**src/rtl/ntt_butterfly_if.sv**
```systemverilog
`default_nettype none
// ============================================================================
// Module      : ntt_butterfly_if
// Description : Bundles the sequencer handshake and the fqmul_32bit request
//               channel of the NTT butterfly controller.
// Revision    : 1.0 - initial release
// ============================================================================
interface ntt_butterfly_if #(
  parameter int WIDTH = 32
);
  // Sequencer side
  logic                    start;
  logic                    mode;
  logic signed [WIDTH-1:0] in_a;
  logic signed [WIDTH-1:0] in_b;
  logic signed [WIDTH-1:0] zeta;
  logic                    busy;
  logic                    done;
  logic signed [WIDTH-1:0] out_a;
  logic signed [WIDTH-1:0] out_b;
  // Multiplier side
  logic                    mul_start;
  logic signed [WIDTH-1:0] mul_a;
  logic signed [WIDTH-1:0] mul_b;
  logic                    mul_done;
  logic signed [WIDTH-1:0] mul_reduce;

  // The butterfly itself
  modport slave (
    input  start, mode, in_a, in_b, zeta, mul_done, mul_reduce,
    output busy, done, out_a, out_b, mul_start, mul_a, mul_b
  );

  // The environment: address sequencer plus multiplier
  modport master (
    output start, mode, in_a, in_b, zeta, mul_done, mul_reduce,
    input  busy, done, out_a, out_b, mul_start, mul_a, mul_b
  );
endinterface
`default_nettype wire

```
**src/rtl/ntt_butterfly.sv**
```systemverilog
`default_nettype none
// ============================================================================
// Module      : ntt_butterfly
// Description : Sequential radix-2 butterfly controller (Dilithium, q=8380417).
//               Forward Cooley-Tukey (mode=0) or inverse Gentleman-Sande
//               (mode=1) on signed WIDTH-bit coefficients, using an external
//               Montgomery multiplier through a start/done request channel.
// Revision    : 1.0 - initial release
// ============================================================================
module ntt_butterfly #(
  parameter int WIDTH = 32
) (
  input  logic           clock,
  input  logic           reset,
  ntt_butterfly_if.slave bus
);

  typedef enum logic [2:0] {
    IDLE  = 3'd0,
    PRE   = 3'd1,
    MREQ  = 3'd2,
    MWAIT = 3'd3,
    FIN   = 3'd4
  } state_t;

  state_t                  state;
  logic                    rmode;
  logic signed [WIDTH-1:0] ra;
  logic signed [WIDTH-1:0] rb;
  logic signed [WIDTH-1:0] sum;

  // Control FSM with registered outputs. mul_a doubles as the latched
  // twiddle and mul_b as the GS difference register, so both are already
  // stable when MREQ raises mul_start. The results are formed on the edge
  // entering FIN so that out_a/out_b are valid together with done; all
  // add/sub wraps at WIDTH bits with no modular correction.
  always_ff @(posedge clock or negedge reset) begin
    if (!reset) begin
      state         <= IDLE;
      rmode         <= 1'b0;
      ra            <= '0;
      rb            <= '0;
      sum           <= '0;
      bus.busy      <= 1'b0;
      bus.done      <= 1'b0;
      bus.out_a     <= '0;
      bus.out_b     <= '0;
      bus.mul_start <= 1'b0;
      bus.mul_a     <= '0;
      bus.mul_b     <= '0;
    end else begin
      bus.mul_start <= 1'b0;
      bus.done      <= 1'b0;
      case (state)
        IDLE: begin
          if (bus.start) begin
            rmode     <= bus.mode;
            ra        <= bus.in_a;
            rb        <= bus.in_b;
            bus.mul_a <= bus.zeta;
            bus.mul_b <= bus.in_b;
            bus.busy  <= 1'b1;
            if (bus.mode) begin
              state <= PRE;
            end else begin
              state         <= MREQ;
              bus.mul_start <= 1'b1;
            end
          end
        end
        PRE: begin
          sum           <= ra + rb;
          bus.mul_b     <= ra - rb;
          bus.mul_start <= 1'b1;
          state         <= MREQ;
        end
        MREQ: begin
          // A mul_done arriving here belongs to nothing we issued.
          state <= MWAIT;
        end
        MWAIT: begin
          if (bus.mul_done) begin
            bus.done <= 1'b1;
            state    <= FIN;
            if (rmode) begin
              bus.out_a <= sum;
              bus.out_b <= bus.mul_reduce;
            end else begin
              bus.out_a <= ra + bus.mul_reduce;
              bus.out_b <= ra - bus.mul_reduce;
            end
          end
        end
        FIN: begin
          bus.busy <= 1'b0;
          state    <= IDLE;
        end
        default: begin
          bus.busy <= 1'b0;
          state    <= IDLE;
        end
      endcase
    end
  end

endmodule
`default_nettype wire

```
**src/flat_wrapper.sv**
```systemverilog
// flat-port wrapper written by rule: the top's interface ports become plain ports
module ntt_butterfly_flat 
#(
  parameter int WIDTH = 32
)
  (clock, reset, bus_start, bus_mode, bus_in_a, bus_in_b, bus_zeta, bus_mul_done, bus_mul_reduce, bus_busy, bus_done, bus_out_a, bus_out_b, bus_mul_start, bus_mul_a, bus_mul_b);
  ntt_butterfly_if #(.WIDTH(WIDTH)) bus_i ();
  input  logic clock;
  input  logic reset;
  input wire logic [$bits(bus_i.start)-1:0] bus_start;
  input wire logic [$bits(bus_i.mode)-1:0] bus_mode;
  input wire logic [$bits(bus_i.in_a)-1:0] bus_in_a;
  input wire logic [$bits(bus_i.in_b)-1:0] bus_in_b;
  input wire logic [$bits(bus_i.zeta)-1:0] bus_zeta;
  input wire logic [$bits(bus_i.mul_done)-1:0] bus_mul_done;
  input wire logic [$bits(bus_i.mul_reduce)-1:0] bus_mul_reduce;
  output wire logic [$bits(bus_i.busy)-1:0] bus_busy;
  output wire logic [$bits(bus_i.done)-1:0] bus_done;
  output wire logic [$bits(bus_i.out_a)-1:0] bus_out_a;
  output wire logic [$bits(bus_i.out_b)-1:0] bus_out_b;
  output wire logic [$bits(bus_i.mul_start)-1:0] bus_mul_start;
  output wire logic [$bits(bus_i.mul_a)-1:0] bus_mul_a;
  output wire logic [$bits(bus_i.mul_b)-1:0] bus_mul_b;
  assign bus_i.start = bus_start;
  assign bus_i.mode = bus_mode;
  assign bus_i.in_a = bus_in_a;
  assign bus_i.in_b = bus_in_b;
  assign bus_i.zeta = bus_zeta;
  assign bus_i.mul_done = bus_mul_done;
  assign bus_i.mul_reduce = bus_mul_reduce;
  assign bus_busy = bus_i.busy;
  assign bus_done = bus_i.done;
  assign bus_out_a = bus_i.out_a;
  assign bus_out_b = bus_i.out_b;
  assign bus_mul_start = bus_i.mul_start;
  assign bus_mul_a = bus_i.mul_a;
  assign bus_mul_b = bus_i.mul_b;
  ntt_butterfly #(.WIDTH(WIDTH)) u_core (.clock(clock), .reset(reset), .bus(bus_i));
endmodule
```
**config.mk**
```make
export PLATFORM = asap7
export DESIGN_NAME = ntt_butterfly_flat
export DESIGN_NICKNAME = d
export VERILOG_FILES = /design/src/rtl/ntt_butterfly_if.sv /design/src/rtl/ntt_butterfly.sv /design/src/flat_wrapper.sv
export SDC_FILE = /design/constraint.sdc
export NUM_CORES = 1
export LEC_CHECK = 0
export ABC_AREA = 1
export ABC_CLOCK_PERIOD_IN_PS = 410
export BUFFER_PORTS_ARGS = -buffer_cell BUFx2_ASAP7_75t_R
export CORE_UTILIZATION = 61
export CORNER = TC
export CTS_CLUSTER_DIAMETER = 50
export DETAILED_ROUTE_END_ITERATION = 10
export GPL_TIMING_DRIVEN = 0
export PLACE_DENSITY = 0.8
export SYNTH_ARGS = -nofsm -noshare
export SYNTH_HDL_FRONTEND = slang
export SYNTH_SLANG_ARGS = --single-unit
```
**constraint.sdc**
```tcl
# times in ps, capacitances in fF
create_clock -name clock -period 410 [get_ports clock]
set_input_delay 41 -clock clock [delete_from_list [all_inputs] [get_ports clock]]
set_output_delay 41 -clock clock [all_outputs]
set_load 2 [all_outputs]
```
==> summary.md, run 1 <==
| Metric | Value |
|---|---|
| Drt first-iter violations | 343 |
| Total number of H-tree levels | 1 |
| Achievable Freq | 2.547 GHz |
| Clock transition at the registers of the reported paths | 17 ps |
| Hold path endpoint | u_core.bus.out_b[30]$_DFFE_PN0P_ |
| Fin crit period | 392.5 ps |
| Register area | 87.57 um^2 |
| Worst vdd rail ir drop | 6.582 mV |
| Post-route DRC violation count | 0 |
| Crit path DAT | 456 ps |
| Drt pass-1 iters | 4 |
| Element type at the critical path start | flip-flop |
| Final Total Pwr | 0.008160 W |
| Fill cell count | 2761 |
| Worst Reg2Reg Path Length in Cells | 13 |
| Count of port buffers added during placement | 253 |
| Count of nets after finishing | 3604 |
| Max Buffers Root-to-Sink | 3 |
| Post-placement worst setup slack | -0.4645 ps |
| Area of all placed cells without fillers | 382.5 um^2 |
| GRT Util Overall | 17.05% |
| Final hold viol count | 0 |
| Delay of the slowest cell on the worst path | 56 ps |
| Cell Chain, Critical Path | BUFx3 > INVx2 > NOR2x1 > FAx1 > INVx1 > MAJx2 > OAI21x1 > AOI21x1 > OAI21x1 > AOI21x1 > NAND2x1 > AOI21x1 > OAI21x1 |
| Chip width | 25.18 um |
| Fraction of final layout cells sized beyond drive strength 1 | 26.94% |
| Number of buffers added by the clock tree synthesis step | 15 |
| Power per unit of standard cell area | 21330 nW/um^2 |
| Run status | complete, no violations |
| Remaining Overflow, GRT | 0 |
| Sort of element at the end of the critical path | flip-flop |
| Netlist area before placement | 327.7 um^2 |
| Pin count of the biggest net entering global routing | 81 |
| M2 capacity usage during global routing | 37.62% |
| Number of cells traversed by the worst hold path | 4 |
| Cell count after synthesis | 2771 |
| Post-synthesis register bit count | 231 |
| Critical path's slowest cell | DFFASRHQNx1 |
| Max-slew headroom at the worst pin | 38.85% |
| Async set-or-reset flop fraction in the synthesized netlist | 100.0% |
| Die outline height | 25.18 um |
| Number of setup violations in the final report | 0 |
| Overall die area | 633.9 um^2 |
| Most instantiated library cell after synthesis | INVx1 |
| Crit-path max FO | 8 |
| Sequential fraction of the synthesis area | 26.72% |
| End of the worst register-to-register path | u_core.bus.mul_b[22]$_DFFE_PN0P_ |
| Cell type contributing the most total cell area after synthesis | DFFASRHQNx1 |
| Global-route wire length before repair | 13630 um |
| Area of the multi-input gates | 209.4 um^2 |
| Max-slew violation count | 0 |
| Slew at the pin closest to its max-slew limit | 195.7 ps |
| M4 track utilization from global routing | 3.575% |
| CTS tree | built |
| Reg-to-Reg Start | u_core.ra[0]$_DFFE_PN0P_ |
| Vias post-DR | 27160 |
| Cell types occupying the most area after synthesis | DFFASRHQNx1 27%, OAI21x1 12%, NOR2x1 10% |
| Most crowded layer after global routing | M2 |
| Period utilisation layout | 95.74% |
| Via count of the first global-routing pass | 25010 |
| Remaining number of nets flagged by the antenna check after routing | 0 |
| Clock latency reported for the late side of the worst-skew pair | 87 ps |
| Main synth FF type | DFFASRHQNx1 |
| Layout-stage area growth over the synthesis result | 16.71% |
| Total inserted antenna cells | 0 |
| I/O pin count | 264 |
| LEAKAGE | 262.5 nW |
| Global routing M3 resource utilization | 36.92% |
| Start point of the worst min-delay path | bus_mul_reduce[30] |
| Setup slack on the worst flop-to-flop path | 17 ps |
| Req. time, crit path | 473 ps |
| Average detailed-routed wire length per instance | 2.497 um |
| Buffer type at the clock tree root | BUFx8 |
| Fraction of synthesized cell area taken by the top area cell type | 26.72% |
| Clock Sinks | 231 |
| Final Util | 72.11% |
| MaxCap Viol Count | 0 |
| Per-instance average area after synthesis | 0.1183 um^2 |
| Starting density of the core | 61.78% |
| Clk_skew | 8.471 ps |
| RePlAce Congestion | 0.7152 |
| Dpl cell area | 362.6 um^2 |
| Drt via density | 7.451 |
| Site row count | 85 |
| Core Box Area | 530.4 um^2 |
| Warnings from Yosys | 1 |
| Count of cell types in the netlist | 39 |
| Setup ws final | 17.46 ps |
| Worst setup path class | flip-flop to flip-flop |
| Final routed wirelength across all metal layers | 9102 um |
| Half-perimeter wire length after placement | 7498 um |
| Class of the most critical hold timing path | primary input to flip-flop |
| Setup repair after global routing missed its margin | false |
| Synth cell count leaders | 441 x INVx1, 386 x NOR2x1, 332 x OAI21x1, 282 x NAND2x1, 265 x AOI21x1 |
==> through the flow <==
step | TNS [ps] | hold slack, ps | instances
final | 0 | 2.823 | 3645
after global placement | -10916 | 56.79 | 3424
after floorplan | 0 | 19.84 | 3001
after CTS | 0 | 0.5275 | 3645
after detailed placement | -0.4855 | 43.37 | 3427
after global routing | 0 | 0.7081 | 3645
==> how the worst max path moves through the flow <==
stage	startpoint	end	slack, ps	depth (start not counted)
final	u_core.ra[0]$_DFFE_PN0P_	u_core.bus.mul_b[22]$_DFFE_PN0P_	17	13
after global routing	u_core.ra[0]$_DFFE_PN0P_	u_core.bus.mul_b[22]$_DFFE_PN0P_	8	13
after CTS	u_core.ra[0]$_DFFE_PN0P_	u_core.bus.mul_b[22]$_DFFE_PN0P_	6	13
after detailed placement	u_core.ra[1]$_DFFE_PN0P_	u_core.bus.out_a[18]$_DFFE_PN0P_	-0.5	12
after global placement	reset	u_core.bus.mul_a[16]$_DFFE_PN0P_	-75	1
after floorplan	u_core.ra[1]$_DFFE_PN0P_	u_core.bus.out_a[18]$_DFFE_PN0P_	44	12
==> sequential cells by signal (all words and copies together), names as in the netlist <==
signal                cells
u_core.rmode              1
u_core.bus.mul_start      1
u_core.ra                32
u_core.state              3
u_core.bus.busy           1
u_core.bus.out_a         32
u_core.rb                32
u_core.bus.done           1
u_core.bus.mul_b         32
u_core.sum               32
u_core.bus.out_b         32
u_core.bus.mul_a         32
==> what timing repair did <==
item | in CTS | in global routing
gates cloned | 0 | 0
hold buffers | 190 | 0
endpoints found under the setup margin | 2 | 4
hold endpoints to repair | 161 | 0
setup buffers | 3 | 0
gates resized for setup | 0 | 1
pin swaps | 1 | 1
==> final cells by class <==
type	count	area share, %
inverters	454	5.249
repair buffers	449	8.874
clock buffers	20	1.334
flip-flops and latches	231	22.89
clock inverters	5	0.1830
multi-input cells	1963	54.75
well taps	170	1.296
tie cells	231	2.642
plain buffers	122	2.775
==> worst max-delay path: cells and delay by family, from the launching register on <==
kind                       cells  cell delay [ps]
AOI/OAI and AO/OA              6              121
buffers and inverters          3               78
and+or+nand+nor                2               34
adders and majority gates      2               76
DFF                            1               56
==> where the power goes <==
part / internal (W) / switching [W]
logic: 0.00233 / 0.00392
clock network: 0.000266 / 0.000248
registers: 0.00115 / 0.000243
total: 0.00375 / 0.00441
==> metal layers <==
metal  routed length, um  up-vias
M1                     -     9959
M2                  2896    14700
M3                  4645     2173
M4                  1147      322
M5                   407        6
M6                     4        2
M7                     0        -
==> kinds of logic (layout without fill, tap and decap cells) <==
group,after synthesis,count (layout),share of synthesized area [%]
buffers and inverters,576,1050,9.361
xor gates and xnor gates,148,148,7.252
AOI/OAI and AO/OA,917,917,30.52
adders and majority gates,27,27,1.170
and+or+nand+nor,871,871,24.97
DFF,231,231,26.72
other,1,231,0.01335
==> placed cells by master (no fill, tap or decap), types with 5 or more instances in the layout <==
| cell type | n |
|---|---|
| NOR3x1 | 7 |
| OAI22x1 | 14 |
| OR3x1 | 23 |
| OA21x2 | 36 |
| NOR2x2 | 16 |
| AOI22x1 | 8 |
| NOR2x1 | 386 |
| INVx2 | 13 |
| INVx1 | 440 |
| BUFx6f | 16 |
| AND2x2 | 64 |
| NAND2x1 | 282 |
| BUFx3 | 26 |
| AO221x1 | 5 |
| DFFASRHQNx1 | 231 |
| MAJx2 | 23 |
| XOR2x2 | 98 |
| BUFx16f | 12 |
| BUFx2 | 521 |
| BUFx4f | 6 |
| NAND3x1 | 42 |
| TIEHIx1 | 231 |
| XNOR2x2 | 48 |
| NAND2x2 | 17 |
| OR2x2 | 18 |
| AO21x1 | 250 |
| OAI21x1 | 332 |
| AND3x1 | 13 |
| AOI21x1 | 265 |
Note: power is estimated with default switching activity, not from simulation.
==> inputs of run 2 (changes only) <==
--- a/config.mk
+++ b/config.mk
@@ -8,12 +8,12 @@
 export ABC_AREA = 1
 export ABC_CLOCK_PERIOD_IN_PS = 410
 export BUFFER_PORTS_ARGS = -buffer_cell BUFx2_ASAP7_75t_R
-export CORE_UTILIZATION = 61
+export CORE_UTILIZATION = 35
 export CORNER = TC
 export CTS_CLUSTER_DIAMETER = 50
 export DETAILED_ROUTE_END_ITERATION = 10
 export GPL_TIMING_DRIVEN = 0
-export PLACE_DENSITY = 0.8
+export PLACE_DENSITY = 0.5
 export SYNTH_ARGS = -nofsm -noshare
 export SYNTH_HDL_FRONTEND = slang
 export SYNTH_SLANG_ARGS = --single-unit
==> summary.md, run 2 (synthesis gave the netlist of run 1 again) <==
| Metric | Value |
|---|---|
| Period utilisation layout | 96.04% (was 95.74%) |
| Element type at the critical path start | flip-flop (unchanged) |
| Dpl cell area | 365.9 um^2 (was 362.6 um^2) |
| Slew at the pin closest to its max-slew limit | 185.9 ps (was 195.7 ps) |
| LEAKAGE | 270.3 nW (was 262.5 nW) |
| Setup slack on the worst flop-to-flop path | 16 ps (was 17 ps) |
| CTS tree | built (unchanged) |
| Via count of the first global-routing pass | 25400 (was 25010) |
| Final routed wirelength across all metal layers | 10350 um (was 9102 um) |
| Max-slew violation count | 0 (unchanged) |
| Drt via density | 6.950 (was 7.451) |
| Fill cell count | 5081 (was 2761) |
| Site row count | 113 (was 85) |
| Most frequent standard cell in the layout excluding fill and tap cells | BUFx2 (unchanged) |
| Buffer type at the clock tree root | BUFx8 (unchanged) |
| Overall die area | 1063 um^2 (was 633.9 um^2) |
| Fraction of final layout cells sized beyond drive strength 1 | 28.88% (was 26.94%) |
| Comb pwr share | 76.5% (was 76.6%) |
| GRT Util Overall | 11.50% (was 17.05%) |
| Clock network fraction of design power | 6.8% (was 6.3%) |
| Req. time, crit path | 482 ps (was 473 ps) |
| Chip width | 32.60 um (was 25.18 um) |
| Starting density of the core | 35.14% (was 61.78%) |
| Critical path's slowest cell | DFFASRHQNx1 (unchanged) |
| Share of total power in sequential cells | 16.7% (was 17.1%) |
| Area of all placed cells without fillers | 393.0 um^2 (was 382.5 um^2) |
| Global-route wire length before repair | 15010 um (was 13630 um) |
| Clock Sinks | 231 (unchanged) |
| Remaining Overflow, GRT | 0 (unchanged) |
| Class of the most critical hold timing path | primary input to flip-flop (unchanged) |
| Clock transition at the registers of the reported paths | 16 ps (was 17 ps) |
| Drt first-iter violations | 310 (was 343) |
| Achievable Freq | 2.540 GHz (was 2.547 GHz) |
| Max Buffers Root-to-Sink | 3 (unchanged) |
| Post-placement worst setup slack | -15.20 ps (was -0.4645 ps) |
| Crit path DAT | 465 ps (was 456 ps) |
| Post-route DRC violation count | 0 (unchanged) |
| Fin crit period | 393.8 ps (was 392.5 ps) |
| Number of setup violations in the final report | 0 (unchanged) |
| Clock latency reported for the late side of the worst-skew pair | 94 ps (was 87 ps) |
| Max-slew headroom at the worst pin | 41.91% (was 38.85%) |
| Run status | complete, no violations (unchanged) |
| Int Pwr | 0.003856 W (was 0.003749 W) |
| Total number of H-tree levels | 1 (unchanged) |
| Clk_skew | 11.29 ps (was 8.471 ps) |
| Average detailed-routed wire length per instance | 2.686 um (was 2.497 um) |
| Die outline height | 32.60 um (was 25.18 um) |
| Crit-path max FO | 8 (unchanged) |
| Worst setup path class | flip-flop to flip-flop (unchanged) |
| Delay of the slowest cell on the worst path | 56 ps (about the same) |
| Core Box Area | 932.5 um^2 (was 530.4 um^2) |
| MaxCap Viol Count | 0 (unchanged) |
| RePlAce Congestion | 0.6067 (was 0.7152) |
| Vias post-DR | 26780 (was 27160) |
| Power per unit of standard cell area | 21270 nW/um^2 (was 21330 nW/um^2) |
| Setup ws final | 16.22 ps (was 17.46 ps) |
| Remaining number of nets flagged by the antenna check after routing | 0 (unchanged) |
| Count of nets after finishing | 3696 (was 3604) |
| I/O pin count | 264 (unchanged) |
| Half-perimeter wire length after placement | 8724 um (was 7498 um) |
| Final hold viol count | 0 (unchanged) |
| Sw Share | 53.87% (was 54.05%) |
| Most frequent cells in the layout | 608 x BUFx2, 440 x INVx1, 386 x NOR2x1 (was 521 x BUFx2, 440 x INVx1, 386 x NOR2x1) |
| Pin count of the biggest net entering global routing | 89 (was 81) |
| Number of buffers added by the clock tree synthesis step | 17 (was 15) |
| Worst vdd rail ir drop | 4.899 mV (was 6.582 mV) |
| Sort of element at the end of the critical path | flip-flop (unchanged) |
| NetSw | 0.004503 W (was 0.004410 W) |
| Drt pass-1 iters | 4 (unchanged) |
| Cell Chain, Critical Path | BUFx3 > INVx2 > NOR2x1 > FAx1 > INVx1 > MAJx2 > OAI21x1 > AOI21x1 > OAI21x1 > AOI21x1 > NAND2x1 > AOI21x1 > OAI21x1 (unchanged) |
| Final Total Pwr | 0.008359 W (was 0.008160 W) |
| Total inserted antenna cells | 0 (unchanged) |
| Layout-stage area growth over the synthesis result | 19.93% (was 16.71%) |
| Setup repair after global routing missed its margin | false (unchanged) |
| Count of port buffers added during placement | 253 (unchanged) |
## run 2: final cells by class
| class | count | area (um^2) | share of cell area, % |
|---|---|---|---|
| tie cells | 231 | 10.10 | 2.571 |
| clock inverters | 10 | 0.9331 | 0.2374 |
| inverters | 454 | 20.08 | 5.108 |
| clock buffers | 20 | 5.497 | 1.399 |
| repair buffers | 539 | 40.55 | 10.32 |
| well taps | 283 | 8.252 | 2.100 |
| plain buffers | 122 | 10.63 | 2.704 |
| flip-flops and latches | 231 | 87.57 | 22.28 |
| multi-input cells | 1963 | 209.4 | 53.28 |
## run 2: worst paths after layout
path                                                        from                                to  cells past startpoint
worst min register to register  u_core.bus.mul_b[18]$_DFFE_PN0P_  u_core.bus.mul_b[18]$_DFFE_PN0P_                      1
max in group asynchronous                                  reset  u_core.bus.mul_a[23]$_DFFE_PN0P_                      5
worst max register to register          u_core.ra[0]$_DFFE_PN0P_  u_core.bus.mul_b[22]$_DFFE_PN0P_                     13
min in group asynchronous                                  reset  u_core.bus.out_b[26]$_DFFE_PN0P_                      4
worst min-delay path                                bus_mul_done  u_core.bus.out_b[31]$_DFFE_PN0P_                      3
worst max-delay path                    u_core.ra[0]$_DFFE_PN0P_  u_core.bus.mul_b[22]$_DFFE_PN0P_                     13
## run 2: timing repair
action                                 4_1_cts  5_1_grt
pin swaps                                    1        4
hold buffers                               266       13
endpoints found under the hold margin      214       13
resized for setup                            1        1
setup endpoints to repair                    6        4
setup buffers                                2        2
## run 2: layer usage
layer / GRT usage (%) / wire (um)
M3: 24.51 / 5182
M5: 2.636 / 385
M7: 0 / 0
M2: 26.26 / 4080
M6: 0 / 0
M4: 2.316 / 702
## run 2: through the flow
stage	TNS (ps)	hold slack (ps)	instances	util, %
2_1_floorplan	0	19.84	3001	-
3_3_place_gp	-17579	56.89	3537	39.09
3_5_place_dp	-38.14	57.46	3540	39.24
4_1_cts	0	0.1335	3838	42.03
5_1_grt	0	0.04288	3853	42.15
6_report	0	3.182	3853	42.15
## run 2: power by group through the flow
stage / Sequential, W / Combinational [W] / Clock, W
3_5_place_dp: 0.00141 / 0.00624 / 0
2_1_floorplan: 0.00136 / 0.00521 / 0
3_3_place_gp: 0.00141 / 0.00620 / 0
4_1_cts: 0.00139 / 0.00639 / 0.000579
6_report: 0.00139 / 0.00640 / 0.000570
5_1_grt: 0.00141 / 0.00669 / 0.000601
## run 2: worst max-delay path, delay by kind of cell, from the launching register on
family	cells	cell delay (ps)
and+or+nand+nor	2	38
DFF	1	56
AOI/OAI and AO/OA	6	120
buffers and inverters	3	78
adders and majority gates	2	77
==> inputs of run 3 (changes only) <==
--- a/config.mk
+++ b/config.mk
@@ -13,7 +13,7 @@
 export CTS_CLUSTER_DIAMETER = 50
 export DETAILED_ROUTE_END_ITERATION = 10
 export GPL_TIMING_DRIVEN = 0
-export PLACE_DENSITY = 0.5
+export PLACE_DENSITY_LB_ADDON = 0.2
 export SYNTH_ARGS = -nofsm -noshare
 export SYNTH_HDL_FRONTEND = slang
 export SYNTH_SLANG_ARGS = --single-unit
==> summary.md, run 3 (synthesis gave the netlist of run 1 again) <==
| Metric | Value |
|---|---|
| Clock latency reported for the late side of the worst-skew pair | 89 ps (was 94 ps) |
| Remaining number of nets flagged by the antenna check after routing | 0 (unchanged) |
| Buffer type at the clock tree root | BUFx8 (unchanged) |
| Fin crit period | 394.9 ps (was 393.8 ps) |
| Fraction of final layout cells sized beyond drive strength 1 | 27.83% (was 28.88%) |
| Class of the most critical hold timing path | primary input to flip-flop (unchanged) |
| Fill cell count | 5206 (was 5081) |
| Crit path DAT | 462 ps (was 465 ps) |
| Most frequent standard cell in the layout excluding fill and tap cells | BUFx2 (unchanged) |
| I/O pin count | 264 (unchanged) |
| Setup ws final | 15.05 ps (was 16.22 ps) |
| Drt via density | 6.931 (was 6.950) |
| LEAKAGE | 266.1 nW (was 270.3 nW) |
| Run status | complete, no violations (unchanged) |
| Starting density of the core | 35.14% (unchanged) |
| Core Box Area | 932.5 um^2 (unchanged) |
| Max Buffers Root-to-Sink | 3 (unchanged) |
| Crit-path max FO | 8 (unchanged) |
| Worst setup path class | flip-flop to flip-flop (unchanged) |
| Total inserted antenna cells | 0 (unchanged) |
| Achievable Freq | 2.532 GHz (was 2.540 GHz) |
| Total number of H-tree levels | 1 (unchanged) |
| Half-perimeter wire length after placement | 8476 um (was 8724 um) |
| Post-route DRC violation count | 0 (unchanged) |
| Number of buffers added by the clock tree synthesis step | 17 (unchanged) |
| Layout-stage area growth over the synthesis result | 18.71% (was 19.93%) |
| Overall die area | 1063 um^2 (unchanged) |
| CTS tree | built (unchanged) |
| Setup repair after global routing missed its margin | false (unchanged) |
| Count of port buffers added during placement | 253 (unchanged) |
| Via count of the first global-routing pass | 23860 (was 25400) |
| Post-placement worst setup slack | -14.08 ps (was -15.20 ps) |
| Most frequent cells in the layout | 559 x BUFx2, 440 x INVx1, 386 x NOR2x1 (was 608 x BUFx2, 440 x INVx1, 386 x NOR2x1) |
| MaxCap Viol Count | 0 (unchanged) |
| Max-slew violation count | 0 (unchanged) |
| Period utilisation layout | 96.33% (was 96.04%) |
| Drt first-iter violations | 361 (was 310) |
| Pin count of the biggest net entering global routing | 81 (was 89) |
| Clk_skew | 8.938 ps (was 11.29 ps) |
| Die outline height | 32.60 um (unchanged) |
| Worst vdd rail ir drop | 4.979 mV (was 4.899 mV) |
| Vias post-DR | 26340 (was 26780) |
| Sort of element at the end of the critical path | flip-flop (unchanged) |
| Count of nets after finishing | 3646 (was 3696) |
| Final routed wirelength across all metal layers | 10060 um (was 10350 um) |
| Global-route wire length before repair | 14520 um (was 15010 um) |
| Slew at the pin closest to its max-slew limit | 234.2 ps (was 185.9 ps) |
| Site row count | 113 (unchanged) |
| Power per unit of standard cell area | 21290 nW/um^2 (was 21270 nW/um^2) |
| Clock Sinks | 231 (unchanged) |
| Number of setup violations in the final report | 0 (unchanged) |
| Remaining Overflow, GRT | 0 (unchanged) |
| Max-slew headroom at the worst pin | 26.81% (was 41.91%) |
| RePlAce Congestion | 0.5954 (was 0.6067) |
| Drt pass-1 iters | 4 (unchanged) |
| GRT Util Overall | 11.17% (was 11.50%) |
| Chip width | 32.60 um (unchanged) |
| Final hold viol count | 0 (unchanged) |
| Req. time, crit path | 477 ps (was 482 ps) |
| Non-filler cells in the finished layout | 3801 (was 3853) |
| Average detailed-routed wire length per instance | 2.647 um (was 2.686 um) |
| Element type at the critical path start | flip-flop (unchanged) |
| Clock transition at the registers of the reported paths | 16 ps (about the same) |
| # placed instances | 3539 (was 3540) |
## run 3: changes by cell type in the layout (fill, tap and decap cells not counted), sizes merged
cell  before  now
INV      464  461
BUF      681  632
## run 3: critical path, stage by stage, from the launching register on
cell	delay, ps
DFFASRHQNx1	59
BUFx3	32
INVx2	32
FAx1	44
INVx1	24
NAND2x1	20
NOR2x1	19
OAI21x1	33
OAI21x1	26
AOI21x1	25
AND2x2	26
NOR2x1	13
OAI21x1	13
## run 3: layer usage
layer,up-vias,wire [um],global-route usage [%]
M1,10040,-,-
M2,14950,4147,27.06
M6,0,0,0
M7,-,0,0
M4,181,657,1.739
M5,0,252,1.723
M3,1172,5006,23.49
## run 3: through the flow
stage               hold slack (ps)  cell area (um^2)  setup TNS (ps)  power (W)  util (%)
floorplan                     19.84             337.8               0   0.006567         -
global placement              56.59             364.5          -16988   0.007603     39.09
detailed placement            56.94             365.4          -27.20   0.007615     39.19
CTS                          0.1100             388.9               0   0.008288     41.71
global route                0.02129             389.0               0   0.008623     41.72
finish                        3.363             389.0               0   0.008283     41.72
## run 3: what timing repair did
| action | CTS | global route |
|---|---|---|
| endpoints found under the hold margin | 202 | 0 |
| endpoints found under the setup margin | 6 | 5 |
| setup buffers | 3 | 1 |
| pin swaps | 1 | 1 |
| gates cloned | 0 | 0 |
| hold buffers | 230 | 0 |
## run 3: cell type report
type                            instances  area [um^2]  area share (%)
Buffer                                122        10.61           2.728
Timing Repair Buffer                  489        36.64           9.418
Multi-Input combinational cell       1963        209.4           53.83
Sequential cell                       231        87.57           22.51
Clock inverter                          7       0.6707          0.1724
Tie cell                              231        10.10           2.597
Clock buffer                           21        5.672           1.458
Tap cell                              283        8.252           2.121
Inverter                              454        20.08           5.161
## run 3: power breakdown
| part | switching [W] | internal, W |
|---|---|---|
| Sequential | 0.000239 | 0.00115 |
| Combinational | 0.00395 | 0.00238 |
| Clock | 0.000267 | 0.000299 |
| Total | 0.00445 | 0.00383 |
## run 3: worst paths after layout
kind	start	endpoint	slack, ps	cells after the start
min	bus_mul_done	u_core.bus.out_b[31]$_DFFE_PN0P_	3	3
min in group asynchronous	reset	u_core.sum[28]$_DFFE_PN0P_	10	4
max	u_core.ra[1]$_DFFE_PN0P_	u_core.bus.out_a[22]$_DFFE_PN0P_	15	12
max in group asynchronous	reset	u_core.bus.mul_a[20]$_DFFE_PN0P_	318	4
max reg2reg	u_core.ra[1]$_DFFE_PN0P_	u_core.bus.out_a[22]$_DFFE_PN0P_	15	12
min reg2reg	u_core.bus.out_a[16]$_DFFE_PN0P_	u_core.bus.out_a[16]$_DFFE_PN0P_	56	1
